File: src/rtl/nrzi_pkg.sv
// Shared types and constants for the NRZI deframer.
package nrzi_pkg;

  typedef enum logic {
    HUNT   = 1'b0,
    LOCKED = 1'b1
  } state_t;

  // Frame flag in reception order. It reads the same in both directions,
  // so the shift direction of the window does not matter for detection.
  localparam logic [7:0] NRZI_FLAG = 8'b1000_0001;

  // Zero-run length after which the transmitter inserts a one.
  localparam int STUFF_RUN_DFLT = 5;

endpackage

File: src/rtl/nrzi_flag_window.sv
// Raw 8-bit receive window with per-bit valid mask and flag detection.
// A bit reaches the data path only after it has aged through the whole
// window, which guarantees that the flag bits never leak into payload.
module nrzi_flag_window
  import nrzi_pkg::*;
(
  input  logic refclk,
  input  logic reset_n,
  input  logic bit_valid,
  input  logic bit_in,
  input  logic mask_clr,
  output logic exit_bit,
  output logic exit_vld,
  output logic flag_hit
);

  logic [7:0] win;
  logic [7:0] mask;
  logic [7:0] win_nxt;

  assign win_nxt  = {win[6:0], bit_in};
  assign flag_hit = bit_valid && (win_nxt == NRZI_FLAG);
  assign exit_bit = win[7];
  assign exit_vld = mask[7];

  // Shift window and mask on each strobe; a flag or a drop to HUNT empties the mask.
  always_ff @(posedge refclk or negedge reset_n) begin
    if (!reset_n) begin
      win  <= '0;
      mask <= '0;
    end else if (bit_valid) begin
      win  <= win_nxt;
      mask <= (flag_hit || mask_clr) ? 8'h00 : {mask[6:0], 1'b1};
    end
  end

endmodule

File: src/rtl/nrzi_deframer.sv
// NRZI deframer: flag sync, destuffing, LSB-first byte assembly, framing errors.
module nrzi_deframer
  import nrzi_pkg::*;
#(
  parameter int MAX_LEN   = 64,
  parameter int STUFF_RUN = STUFF_RUN_DFLT
) (
  input  logic       refclk,
  input  logic       reset_n,
  input  logic       bit_valid,
  input  logic       bit_in,
  output logic [7:0] data,
  output logic       data_valid,
  output logic       sof,
  output logic       eof,
  output logic       err,
  output logic       locked
);

  localparam int BW = $clog2(MAX_LEN + 1);
  localparam int ZW = $clog2(STUFF_RUN + 1);

  state_t        state, state_nxt;
  logic [2:0]    bit_cnt, bit_cnt_nxt;
  logic [BW-1:0] byte_cnt, byte_cnt_nxt;
  logic [ZW-1:0] zrun, zrun_nxt;
  logic [7:0]    shreg, shreg_nxt;
  logic [7:0]    data_nxt;
  logic          dv_nxt, sof_nxt, eof_nxt, err_nxt;
  logic          to_hunt, mask_clr;
  logic          exit_bit, exit_vld, flag_hit;

  nrzi_flag_window u_win (
    .refclk    (refclk),
    .reset_n   (reset_n),
    .bit_valid (bit_valid),
    .bit_in    (bit_in),
    .mask_clr  (mask_clr),
    .exit_bit  (exit_bit),
    .exit_vld  (exit_vld),
    .flag_hit  (flag_hit)
  );

  // FSM state register.
  always_ff @(posedge refclk or negedge reset_n) begin
    if (!reset_n) state <= HUNT;
    else          state <= state_nxt;
  end

  // Next state and datapath: exiting bit is handled first, then the flag action.
  always_comb begin
    state_nxt    = state;
    bit_cnt_nxt  = bit_cnt;
    byte_cnt_nxt = byte_cnt;
    zrun_nxt     = zrun;
    shreg_nxt    = shreg;
    data_nxt     = data;
    dv_nxt       = 1'b0;
    sof_nxt      = 1'b0;
    eof_nxt      = 1'b0;
    err_nxt      = 1'b0;
    to_hunt      = 1'b0;
    mask_clr     = 1'b0;
    if (bit_valid) begin
      if (state == LOCKED && exit_vld) begin
        if (zrun == ZW'(STUFF_RUN)) begin
          // After a full zero run the next bit must be the inserted one.
          if (exit_bit) zrun_nxt = '0;
          else begin
            err_nxt = 1'b1;
            to_hunt = 1'b1;
          end
        end else begin
          zrun_nxt = exit_bit ? '0 : zrun + ZW'(1);
          shreg_nxt[bit_cnt] = exit_bit;
          if (bit_cnt == 3'd7) begin
            if (byte_cnt == BW'(MAX_LEN)) begin
              err_nxt = 1'b1;
              to_hunt = 1'b1;
            end else begin
              data_nxt     = shreg_nxt;
              dv_nxt       = 1'b1;
              sof_nxt      = (byte_cnt == '0);
              byte_cnt_nxt = byte_cnt + BW'(1);
              bit_cnt_nxt  = '0;
            end
          end else begin
            bit_cnt_nxt = bit_cnt + 3'd1;
          end
        end
      end
      if (to_hunt) begin
        state_nxt    = HUNT;
        bit_cnt_nxt  = '0;
        byte_cnt_nxt = '0;
        zrun_nxt     = '0;
        mask_clr     = 1'b1;
      end
      if (flag_hit) begin
        // Closing flag: clean end only if byte-aligned and something arrived.
        if (state_nxt == LOCKED) begin
          if (bit_cnt_nxt == '0 && byte_cnt_nxt != '0) eof_nxt = 1'b1;
          else if (bit_cnt_nxt != '0)                  err_nxt = 1'b1;
        end
        state_nxt    = LOCKED;
        bit_cnt_nxt  = '0;
        byte_cnt_nxt = '0;
        zrun_nxt     = '0;
      end
    end
  end

  // Datapath registers and registered output pulses.
  always_ff @(posedge refclk or negedge reset_n) begin
    if (!reset_n) begin
      bit_cnt    <= '0;
      byte_cnt   <= '0;
      zrun       <= '0;
      shreg      <= '0;
      data       <= '0;
      data_valid <= 1'b0;
      sof        <= 1'b0;
      eof        <= 1'b0;
      err        <= 1'b0;
    end else begin
      bit_cnt    <= bit_cnt_nxt;
      byte_cnt   <= byte_cnt_nxt;
      zrun       <= zrun_nxt;
      shreg      <= shreg_nxt;
      data       <= data_nxt;
      data_valid <= dv_nxt;
      sof        <= sof_nxt;
      eof        <= eof_nxt;
      err        <= err_nxt;
    end
  end

  // Output decode of the state register.
  always_comb begin
    locked = (state == LOCKED);
  end

endmodule

File: config.mk
export PLATFORM = ihp-sg13g2
export DESIGN_NAME = nrzi_deframer
export DESIGN_NICKNAME = d
export VERILOG_FILES = /design/src/rtl/nrzi_pkg.sv /design/src/rtl/nrzi_flag_window.sv /design/src/rtl/nrzi_deframer.sv
export SDC_FILE = /design/constraint.sdc
export NUM_CORES = 1
export LEC_CHECK = 0
export ABC_CLOCK_PERIOD_IN_PS = 1650
export BUFFER_PORTS_ARGS = -buffer_cell sg13g2_buf_2
export CELL_PAD_IN_SITES_DETAIL_PLACEMENT = 0
export CELL_PAD_IN_SITES_GLOBAL_PLACEMENT = 1
export CORE_MARGIN = 20
export CORE_UTILIZATION = 49
export CTS_CLUSTER_DIAMETER = 100
export DETAILED_ROUTE_END_ITERATION = 16
export PLACE_DENSITY = 0.84
export SETUP_SLACK_MARGIN = 0.15
export SLEW_MARGIN = 20
export SYNTH_ARGS = -nofsm -noshare
export SYNTH_HDL_FRONTEND = slang
export SYNTH_SLANG_ARGS = --single-unit
File: constraint.sdc
create_clock -name refclk -period 1.65 [get_ports refclk]
set_clock_uncertainty 0.1 [all_clocks]
set_input_delay 0.33 -clock refclk [delete_from_list [all_inputs] [get_ports refclk]]
set_output_delay 0.33 -clock refclk [all_outputs]
set_load 0.1 [all_outputs]
==> metrics.cfg, run 1 <==
[floorplan]
rows = 24
start_util_pct = 51.3
fp.dieH_um = 135
die_w_um = 135
tap_cells = 0
die_area_sq_um = 18100
core_area_sq_um = 8530
num_io_pins = 17

[timing]
fin_crit_ns = 1.41
drv_fanout = 0
rsz0062_at_grt = no
fmax_ghz = 0.711
setup_viol = 0
fin_setup_tns_ns = 0
worst_slew_pin_slew_ns = 0.290
final-hold-violation-count = 0
slew_headroom_pct = 88.4
post-route-period-util_pct = 85.2
slew_viol_final = 0

[grt]
grt_overflow = 0
grt_use_total_pct = 5.32
first_global_vias = 1897
grt_pass1_wl_mm = 10.9
antenna_found_initial = 0
grt_max_degree = 9

[place]
gp_congestion = 0.461
io_buffers = 16
dp.final_hpwl_mm = 5.03

[logic_synthesis]
yosys-top-cells-count = dfrbpq_1, mux2_1, inv_1, nand2_1, nand3_1
synth_nets = 243
yosys.area.top_type = dfrbpq_1
synth_cell_types = 29
avgSynthCellArea_sq_um = 18.3
synth_area_sq_um = 4380
synth_most_common_cell = dfrbpq_1
yosysSeqAreaShare_pct = 54.8
yosys_register_bits = 49
ys_warn_count = 1
ys.flop_type = dfrbpq_1
syn_inst = 239
yosysTopAreaCellShare_pct = 54.8
netlist_top_cells_area = dfrbpq_1, mux2_1, nand2_1

[layout]
n_antenna_cell = 0
nNetsFinal = 289
fill_cells = 462
drive_gt1_share_pct = 11.4
syn_to_final_growth_pct = 9.95

[detailed_routing]
drcViolationCount = 0
vias = 1785
drt.antenna.violating_nets = 0
wl_mm = 6.59
firstDrtPassIters = 4
dr.first_iter.drc_count = 82
wl_per_cell_um = 22.7
routed_via_density = 6.16

[job]
maxCapViolations = 0

[power]
vdd_drop_max_uv = 3350
power_density_nw_per_um2 = 564
leakage_nw = 256
p_total_mw = 2.72

[clocking]
cts_tree = done
clkTransAtPathRegs_ns = 0.05
cts_buffers = 9
holdBufCountCts = 0
h-tree-depth = 3
cts.sinks = 49
worstSkewPairLatency_ns = 0.23
clockBufferDepth = 2
cts_root_buffer = buf_4

[setup_path]
required_ns = 1.66
crit_fanout = 4
crit_type = reg -> reg
start_kind = register
endpoint_kind = register
crit_arrival_ns = 1.42

[outcome]
status = finished, final reports clean

[worst_hold_path]
hold_path.class = reg -> reg

==> per-layer routing <==
layer	vias up	wire length [um]	global-route usage, %
Metal1	965	-	-
Metal2	806	3690	13.9
Metal3	14	2820	8.11
Metal4	0	76	0
Metal5	-	0	0
==> where the power goes <==
part | total (mW) | switching [mW] | internal, mW
sequential | 1.88 | 0.0957 | 1.78
combinational | 0.363 | 0.206 | 0.158
clock | 0.473 | 0.259 | 0.214
==> critical path: stages, from the launching register on <==
cell      delay [ns]
dfrbpq_1        0.22
nor4_1          0.21
and3_1          0.22
a221oi_1        0.09
buf_2           0.12
buf_1           0.08
buf_1           0.10
a21oi_1         0.10
o21ai_1         0.06
==> what timing repair did <==
action                                  CTS  global route
cloned                                    0             0
endpoints found under the setup margin    5            12
setup buffers                             2             1
gates resized for setup                   0             2
pin swaps                                 1             0
==> cell type report <==
cell class,instances,area [sq um],share of cell area (%)
Clock inverter,7,38.1,0.792
Clock buffer,9,131,2.71
Sequential cell,49,2400,49.9
Multi-Input combinational cell,156,1740,36.1
Inverter,21,114,2.37
Timing Repair Buffer,48,390,8.10
==> flip-flops by register name (all words and copies together) (netlist names), 3 cells and up <==
register	count
data	8
u_win.mask	8
u_win.win	8
byte_cnt	7
shreg	7
bit_cnt	3
zrun	3
==> path summary, 6_finish.rpt <==
kind | from | end | slack [ns] | depth (start not counted)
worst min register to register | u_win.mask[3] | u_win.mask[3] | 0.20 | 2
max in group asynchronous | reset_n | shreg[6] | 0.80 | 3
worst min-delay path | u_win.mask[3] | u_win.mask[3] | 0.20 | 2
worst max register to register | byte_cnt[5] | byte_cnt[1] | 0.24 | 8
worst max-delay path | byte_cnt[5] | byte_cnt[1] | 0.24 | 8
min in group asynchronous | reset_n | byte_cnt[5] | 0.23 | 1
==> cell usage in the layout (no fill, tap or decap), drive strengths merged, types with 3 or more instances in the layout <==
cell,instances
and3,4
inv,28
nor4,4
a21oi,14
mux2,30
nor3,7
and2,4
a21o,4
nand4,6
nand3b,3
nor2,11
or2,4
dfrbpq,49
buf,57
nand3,16
nand2,20
o21ai,15
nand2b,5
==> cells by family (layout without fill, tap and decap cells) <==
kind of cell,count (synthesis),count (layout),synth area share (%)
simple gates,89,89,19.0
buf+inv,34,85,5.43
mux,30,30,12.4
flops,49,49,54.8
compound gates,37,37,8.33
==> metrics by stage <==
stage	hold WS [ns]	utilization, %	cell area, sq um	setup slack (ns)	std cells
6_report	0.196	56.4	4810	0.244	290
5_1_grt	0.189	56.4	4810	0.154	290
4_1_cts	0.194	56.3	4800	0.196	289
3_5_place_dp	0.183	54.1	4620	0.130	271
3_3_place_gp	0.179	54.1	4620	0.170	271
2_1_floorplan	0.169	-	4380	0.163	239
Power figures use the tool's default switching activity.
==> run 2, diff against run 1 <==
--- a/config.mk
+++ b/config.mk
@@ -6,7 +6,7 @@
 export NUM_CORES = 1
 export LEC_CHECK = 0
 export ABC_CLOCK_PERIOD_IN_PS = 1650
-export BUFFER_PORTS_ARGS = -buffer_cell sg13g2_buf_2
+export BUFFER_PORTS_ARGS = -buffer_cell sg13g2_buf_1
 export CELL_PAD_IN_SITES_DETAIL_PLACEMENT = 0
 export CELL_PAD_IN_SITES_GLOBAL_PLACEMENT = 1
 export CORE_MARGIN = 20
==> run 2 against run 1 <==
Flip-flop and latch count unchanged. Combinational power rose by 6.1%. Final area decreased by 0.45%. Global-route usage increased by 0.14 points. Sequential share of layout area up 0.23 points. Worst hold slack worse by 0.0013 ns. Clock power hardly changed.
==> metrics.cfg, run 2 (same netlist as run 1, synthesis figures left out) <==
[layout]
final_common_cell = dfrbpq_1  ; unchanged
final_cell_mix = dfrbpq_1, buf_1, mux2_1  ; was dfrbpq_1, mux2_1, inv_1, buf_1, nand2_1
top_regs = data (8), u_win.mask (8), u_win.win (8)  ; unchanged
nNetsFinal = 290  ; was 289
n_antenna_cell = 0  ; unchanged
final_cells = 291  ; was 290
syn_to_final_growth_pct = 9.45  ; was 9.95%
drive_gt1_share_pct = 6.87  ; was 11.4%

[place]
dp_slack_ns = 0.174  ; was 0.130 ns
gp_congestion = 0.458  ; was 0.461
dp.final_hpwl_mm = 5.02  ; was 5.03 mm
io_buffers = 16  ; unchanged
numPlacedInstances = 273  ; was 271

[grt]
grt_pass1_wl_mm = 10.8  ; was 10.9 mm
grt_use_total_pct = 5.46  ; was 5.32%
antenna_found_initial = 0  ; unchanged
grt_max_degree = 9  ; unchanged
grt_overflow = 0  ; unchanged
first_global_vias = 1777  ; was 1897

[clocking]
worstSkewPairLatency_ns = 0.24  ; was 0.23 ns
cts_resized = 0  ; unchanged
cts_root_buffer = buf_4  ; unchanged
cts_buffers = 9  ; unchanged
cts_tree = done  ; unchanged
clkTransAtPathRegs_ns = 0.05  ; about the same
clockBufferDepth = 2  ; unchanged
cts.sinks = 49  ; unchanged
holdBufCountCts = 0  ; unchanged
h-tree-depth = 3  ; unchanged

[setup_path]
crit_arrival_ns = 1.43  ; was 1.42 ns
crit_path_max_incr_delay_ns = 0.25  ; was 0.22 ns
crit_cells = 6  ; was 8
required_ns = 1.68  ; was 1.66 ns
crit_fanout = 8  ; was 4
start_kind = register  ; unchanged
r2r-start = bit_cnt[2]  ; was byte_cnt[5]
path_common_cell = a21o_1  ; was buf_1
cp.buffers_inverters = 1  ; was 3
crit_type = reg -> reg  ; unchanged
critical_path.cell_chain = and3_2 > and3_1 > buf_1 > nand2_1 > a21o_1 > a21o_1  ; was nor4_1 > and3_1 > a221oi_1 > buf_2 > buf_1 > buf_1 > a21oi_1 > o21ai_1
critical-path-slowest-cell = dfrbpq_1  ; unchanged
critical-path-top-delay-family = simple AND/OR/NAND/NOR gates  ; unchanged
endpoint_kind = register  ; unchanged
startpoint = bit_cnt[2]  ; was byte_cnt[5]
ff2ff_path_depth = 6  ; was 8

[timing]
drv_fanout = 0  ; unchanged
setup_viol = 0  ; unchanged
post-route-period-util_pct = 84.9  ; was 85.2%
slew_viol_final = 0  ; unchanged
fin_crit_ns = 1.40  ; was 1.41 ns
fmax_ghz = 0.714  ; was 0.711 GHz
fin_setup_tns_ns = 0  ; unchanged
slew_headroom_pct = 83.2  ; was 88.4%
rsz0062_at_grt = no  ; unchanged
final-hold-violation-count = 0  ; unchanged
fin_ws_ns = 0.249  ; was 0.244 ns
worst_slew_pin_slew_ns = 0.422  ; was 0.290 ns

[outcome]
status = finished, final reports clean  ; unchanged

[floorplan]
fp.dieH_um = 135  ; unchanged
die_w_um = 135  ; unchanged
tap_cells = 0  ; unchanged
rows = 24  ; unchanged
die_area_sq_um = 18100  ; unchanged
core_area_sq_um = 8530  ; unchanged
num_io_pins = 17  ; unchanged
start_util_pct = 51.3  ; unchanged

[worst_hold_path]
min_from = u_win.mask[4]  ; was u_win.mask[3]
hold_depth = 2  ; unchanged
hold_path.class = reg -> reg  ; unchanged

[detailed_routing]
drt.antenna.violating_nets = 0  ; unchanged
dr.first_iter.drc_count = 110  ; was 82
vias = 1788  ; was 1785
drcViolationCount = 0  ; unchanged
firstDrtPassIters = 4  ; unchanged
routed_via_density = 6.14  ; was 6.16
wl_mm = 6.80  ; was 6.59 mm
wl_per_cell_um = 23.4  ; was 22.7 um

[power]
leakage_nw = 253  ; was 256 nW
p_total_mw = 2.72  ; about the same
power_density_nw_per_um2 = 568  ; was 564 nW/um^2
vdd_drop_max_uv = 4610  ; was 3350 uV

[job]
maxCapViolations = 0  ; unchanged

run 2: metal layers:
metal	vias up	GRT usage (%)	wire length, um
Metal5	-	0	0
Metal1	966	-	-
Metal2	810	14.8	3870
Metal3	12	7.93	2840
Metal4	0	0	91
run 2: metrics by stage:
stage          hold slack, ns  instance area, sq um  util, %
2_1_floorplan           0.169                  4380        -
3_3_place_gp            0.178                  4610     54.0
3_5_place_dp            0.182                  4610     54.0
4_1_cts                 0.197                  4780     56.0
5_1_grt                 0.201                  4790     56.1
6_report                0.195                  4790     56.1
run 2: layout make-up:
type	instances	area, sq um
fillers	473	3740
clock buffers	9	131
clock inverters	7	38.1
flip-flops and latches	49	2400
repair buffers	49	368
inverters	21	114
multi-input cells	156	1740
run 2: final timing paths:
path,slack (ns),to
max,0.25,locked
min,0.19,u_win.mask[5]
max reg2reg,0.25,locked
min reg2reg,0.19,u_win.mask[5]
max in group asynchronous,0.70,data[7]
min in group asynchronous,0.27,byte_cnt[1]
run 2: worst reg2reg max path, stage delays in order (launching register included):
cell,delay [ns]
dfrbpq_1,0.25
and3_2,0.20
and3_1,0.14
buf_1,0.17
nand2_1,0.16
a21o_1,0.16
a21o_1,0.11
run 2: report_power, final:
part	total (mW)	internal [mW]	switching, mW
Sequential	1.87	1.78	0.0825
Clock	0.472	0.213	0.258
Combinational	0.385	0.162	0.224
Total	2.72	2.16	0.564
run 2: repair_timing:
item	in CTS	in global routing
hold endpoints to repair	0	0
setup buffers	0	2
setup endpoints to repair	0	13
==> run 3, diff against run 2 <==
--- a/config.mk
+++ b/config.mk
@@ -5,15 +5,15 @@
 export SDC_FILE = /design/constraint.sdc
 export NUM_CORES = 1
 export LEC_CHECK = 0
-export ABC_CLOCK_PERIOD_IN_PS = 1650
+export ABC_CLOCK_PERIOD_IN_PS = 1200
 export BUFFER_PORTS_ARGS = -buffer_cell sg13g2_buf_1
 export CELL_PAD_IN_SITES_DETAIL_PLACEMENT = 0
 export CELL_PAD_IN_SITES_GLOBAL_PLACEMENT = 1
 export CORE_MARGIN = 20
-export CORE_UTILIZATION = 49
+export CORE_UTILIZATION = 44
 export CTS_CLUSTER_DIAMETER = 100
 export DETAILED_ROUTE_END_ITERATION = 16
-export PLACE_DENSITY = 0.84
+export PLACE_DENSITY = 0.8
 export SETUP_SLACK_MARGIN = 0.15
 export SLEW_MARGIN = 20
 export SYNTH_ARGS = -nofsm -noshare
==> constraint.sdc (replaced) <==
create_clock -name refclk -period 1.2 [get_ports refclk]
set_clock_uncertainty 0.1 [all_clocks]
set_input_delay 0.24 -clock refclk [delete_from_list [all_inputs] [get_ports refclk]]
set_output_delay 0.24 -clock refclk [all_outputs]
set_load 0.1 [all_outputs]
==> run 3 against run 2 <==
Clock power grew 43%. The run now ends with negative setup slack unresolved. Global-route usage shrank 0.10 points. Utilization up 0.98 points. Final area increased by 12%. Wire length increased by 7.4%.
==> metrics.cfg, run 3 (same netlist as run 1, synthesis figures left out) <==
[grt]
grt_use_total_pct = 5.36  ; was 5.46%
antenna_found_initial = 0  ; unchanged
first_global_vias = 2056  ; was 1777
grt_max_degree = 9  ; unchanged
grt_overflow = 0  ; unchanged
grt_pass1_wl_mm = 12.0  ; was 10.8 mm

[floorplan]
num_io_pins = 17  ; unchanged
die_w_um = 140  ; was 135 um
start_util_pct = 46.6  ; was 51.3%
core_area_sq_um = 9390  ; was 8530 sq um
fp.dieH_um = 140  ; was 135 um
rows = 25  ; was 24
die_area_sq_um = 19500  ; was 18100 sq um
tap_cells = 0  ; unchanged

[clocking]
cts.sinks = 49  ; unchanged
clockBufferDepth = 2  ; unchanged
h-tree-depth = 3  ; unchanged
holdBufCountCts = 0  ; unchanged
worstSkewPairLatency_ns = 0.24  ; about the same
cts_tree = done  ; unchanged
cts_buffers = 9  ; unchanged
clkTransAtPathRegs_ns = 0.05  ; about the same
cts_root_buffer = buf_4  ; unchanged

[power]
vdd_drop_max_uv = 5720  ; was 4610 uV
power_density_nw_per_um2 = 727  ; was 568 nW/um^2
leakage_nw = 285  ; was 253 nW

[layout]
drive_gt1_share_pct = 20.8  ; was 6.87%
syn_to_final_growth_pct = 22.5  ; was 9.45%
final_common_cell = buf_1  ; was dfrbpq_1
top_regs = data (8), u_win.mask (8), u_win.win (8)  ; unchanged
fill_cells = 494  ; was 473
final_cell_mix = buf_1, dfrbpq_1, mux2_1  ; was dfrbpq_1, buf_1, mux2_1
n_antenna_cell = 0  ; unchanged
nNetsFinal = 331  ; was 290

[timing]
fin_crit_ns = 1.29  ; was 1.40 ns
worst_slew_pin_slew_ns = 0.221  ; was 0.422 ns
fmax_ghz = 0.775  ; was 0.714 GHz
setup_viol = 20  ; was 0
drv_fanout = 0  ; unchanged
hold_slack_ns = 0.169  ; was 0.195 ns
final-hold-violation-count = 0  ; unchanged
fin_ws_ns = -0.0900  ; was 0.249 ns
rsz0062_at_grt = yes  ; was no
post-route-period-util_pct = 107  ; was 84.9%
slew_viol_final = 0  ; unchanged
slew_headroom_pct = 91.2  ; was 83.2%

[detailed_routing]
drt.antenna.violating_nets = 0  ; unchanged
dr.first_iter.drc_count = 82  ; was 110
drcViolationCount = 0  ; unchanged
firstDrtPassIters = 4  ; unchanged
wl_mm = 7.30  ; was 6.80 mm
routed_via_density = 5.80  ; was 6.14
vias = 1927  ; was 1788
wl_per_cell_um = 22.0  ; was 23.4 um

[setup_path]
regToRegEndpoint = byte_cnt[0]  ; was locked
crit_fanout = 8  ; unchanged
endpoint_kind = register  ; unchanged
required_ns = 1.20  ; was 1.68 ns
endpoint = byte_cnt[0]  ; was locked
ff2ff_path_depth = 7  ; was 6
r2r-start = zrun[0]  ; was bit_cnt[2]
rrSetupSlack_ns = -0.09  ; was 0.25 ns
start_kind = register  ; unchanged
startpoint = zrun[0]  ; was bit_cnt[2]
crit_arrival_ns = 1.29  ; was 1.43 ns
crit_type = reg -> reg  ; unchanged

[place]
io_buffers = 16  ; unchanged
gp_congestion = 0.468  ; was 0.458
dp.final_hpwl_mm = 5.36  ; was 5.02 mm
dp_slack_ns = -0.117  ; was 0.174 ns

[job]
maxCapViolations = 0  ; unchanged

[outcome]
status = complete, but fails checks  ; was finished, final reports clean
violations = negative setup slack

[worst_hold_path]
hold_path.class = in -> reg  ; was reg -> reg

-- run 3: changes by cell type in the layout (fill, tap and decap cells not counted), moves of 3 or more --
cell,before,now
buf_4,9,13
buf_1,42,55
dfrbpq_1,49,46
dfrbpq_2,0,3
buf_8,0,7
nor3_2,1,6
buf_2,7,24
a21oi_1,14,9
nor3_1,6,1
a21oi_2,0,5
-- run 3: repair_timing --
item	CTS	global route
setup endpoints to repair	41	41
gates resized for setup	13	18
setup buffers	9	8
pin swaps	7	8
-- run 3: worst min-delay path by stage --
stage	depth (start not counted)	to	startpoint	slack, ns
2_1_floorplan	2	u_win.mask[1]	u_win.mask[1]	0.17
3_3_place_gp	2	u_win.mask[2]	u_win.mask[2]	0.18
3_5_place_dp	2	u_win.mask[6]	u_win.mask[6]	0.18
4_1_cts	3	u_win.win[0]	bit_in	0.17
5_1_grt	3	u_win.win[0]	bit_in	0.17
6_report	3	u_win.win[0]	bit_in	0.17
-- run 3: power breakdown --
part / internal, mW / switching, mW
Sequential: 2.45 / 0.0822
Clock: 0.294 / 0.378
Combinational: 0.306 / 0.385
-- run 3: per-stage QoR --
| step | area (sq um) | utilization, % | total power, mW | TNS, ns | instances |
|---|---|---|---|---|---|
| finish | 5360 | 57.1 | 3.90 | -0.865 | 332 |
| global placement | 4920 | 52.3 | 3.18 | -0.923 | 299 |
| global route | 5360 | 57.1 | 4.05 | -3.48 | 332 |
| floorplan | 4450 | - | 2.98 | -2.09 | 239 |
| CTS | 5230 | 55.7 | 3.89 | -0.603 | 324 |
| detailed placement | 4920 | 52.3 | 3.19 | -1.45 | 299 |
-- run 3: layout make-up --
cell class | instances | area [sq um] | area share [%]
flip-flops and latches | 49 | 2410 | 44.9
clock inverters | 7 | 38.1 | 0.710
clock buffers | 9 | 131 | 2.44
repair buffers | 90 | 840 | 15.7
inverters | 21 | 122 | 2.27
multi-input cells | 156 | 1830 | 34.1
-- run 3: critical path, stage by stage (launching register included) --
cell and delay (ns):
dfrbpq_1 0.19, nand3b_1 0.13, and3_1 0.13, a221oi_1 0.19, buf_8 0.14, buf_8 0.07
nand3_1 0.08, o21ai_1 0.11
-- run 3: per-layer routing --
metal   global-route usage [%]  share of wire [%]  vias to the layer above  wire length [um]
Metal1                       -                  -                     1046                 -
Metal2                    13.1                 54                      866              3930
Metal3                    8.83                 45                       15              3280
Metal4                       0                1.2                        0                89
Metal5                       0                  0                        -                 0
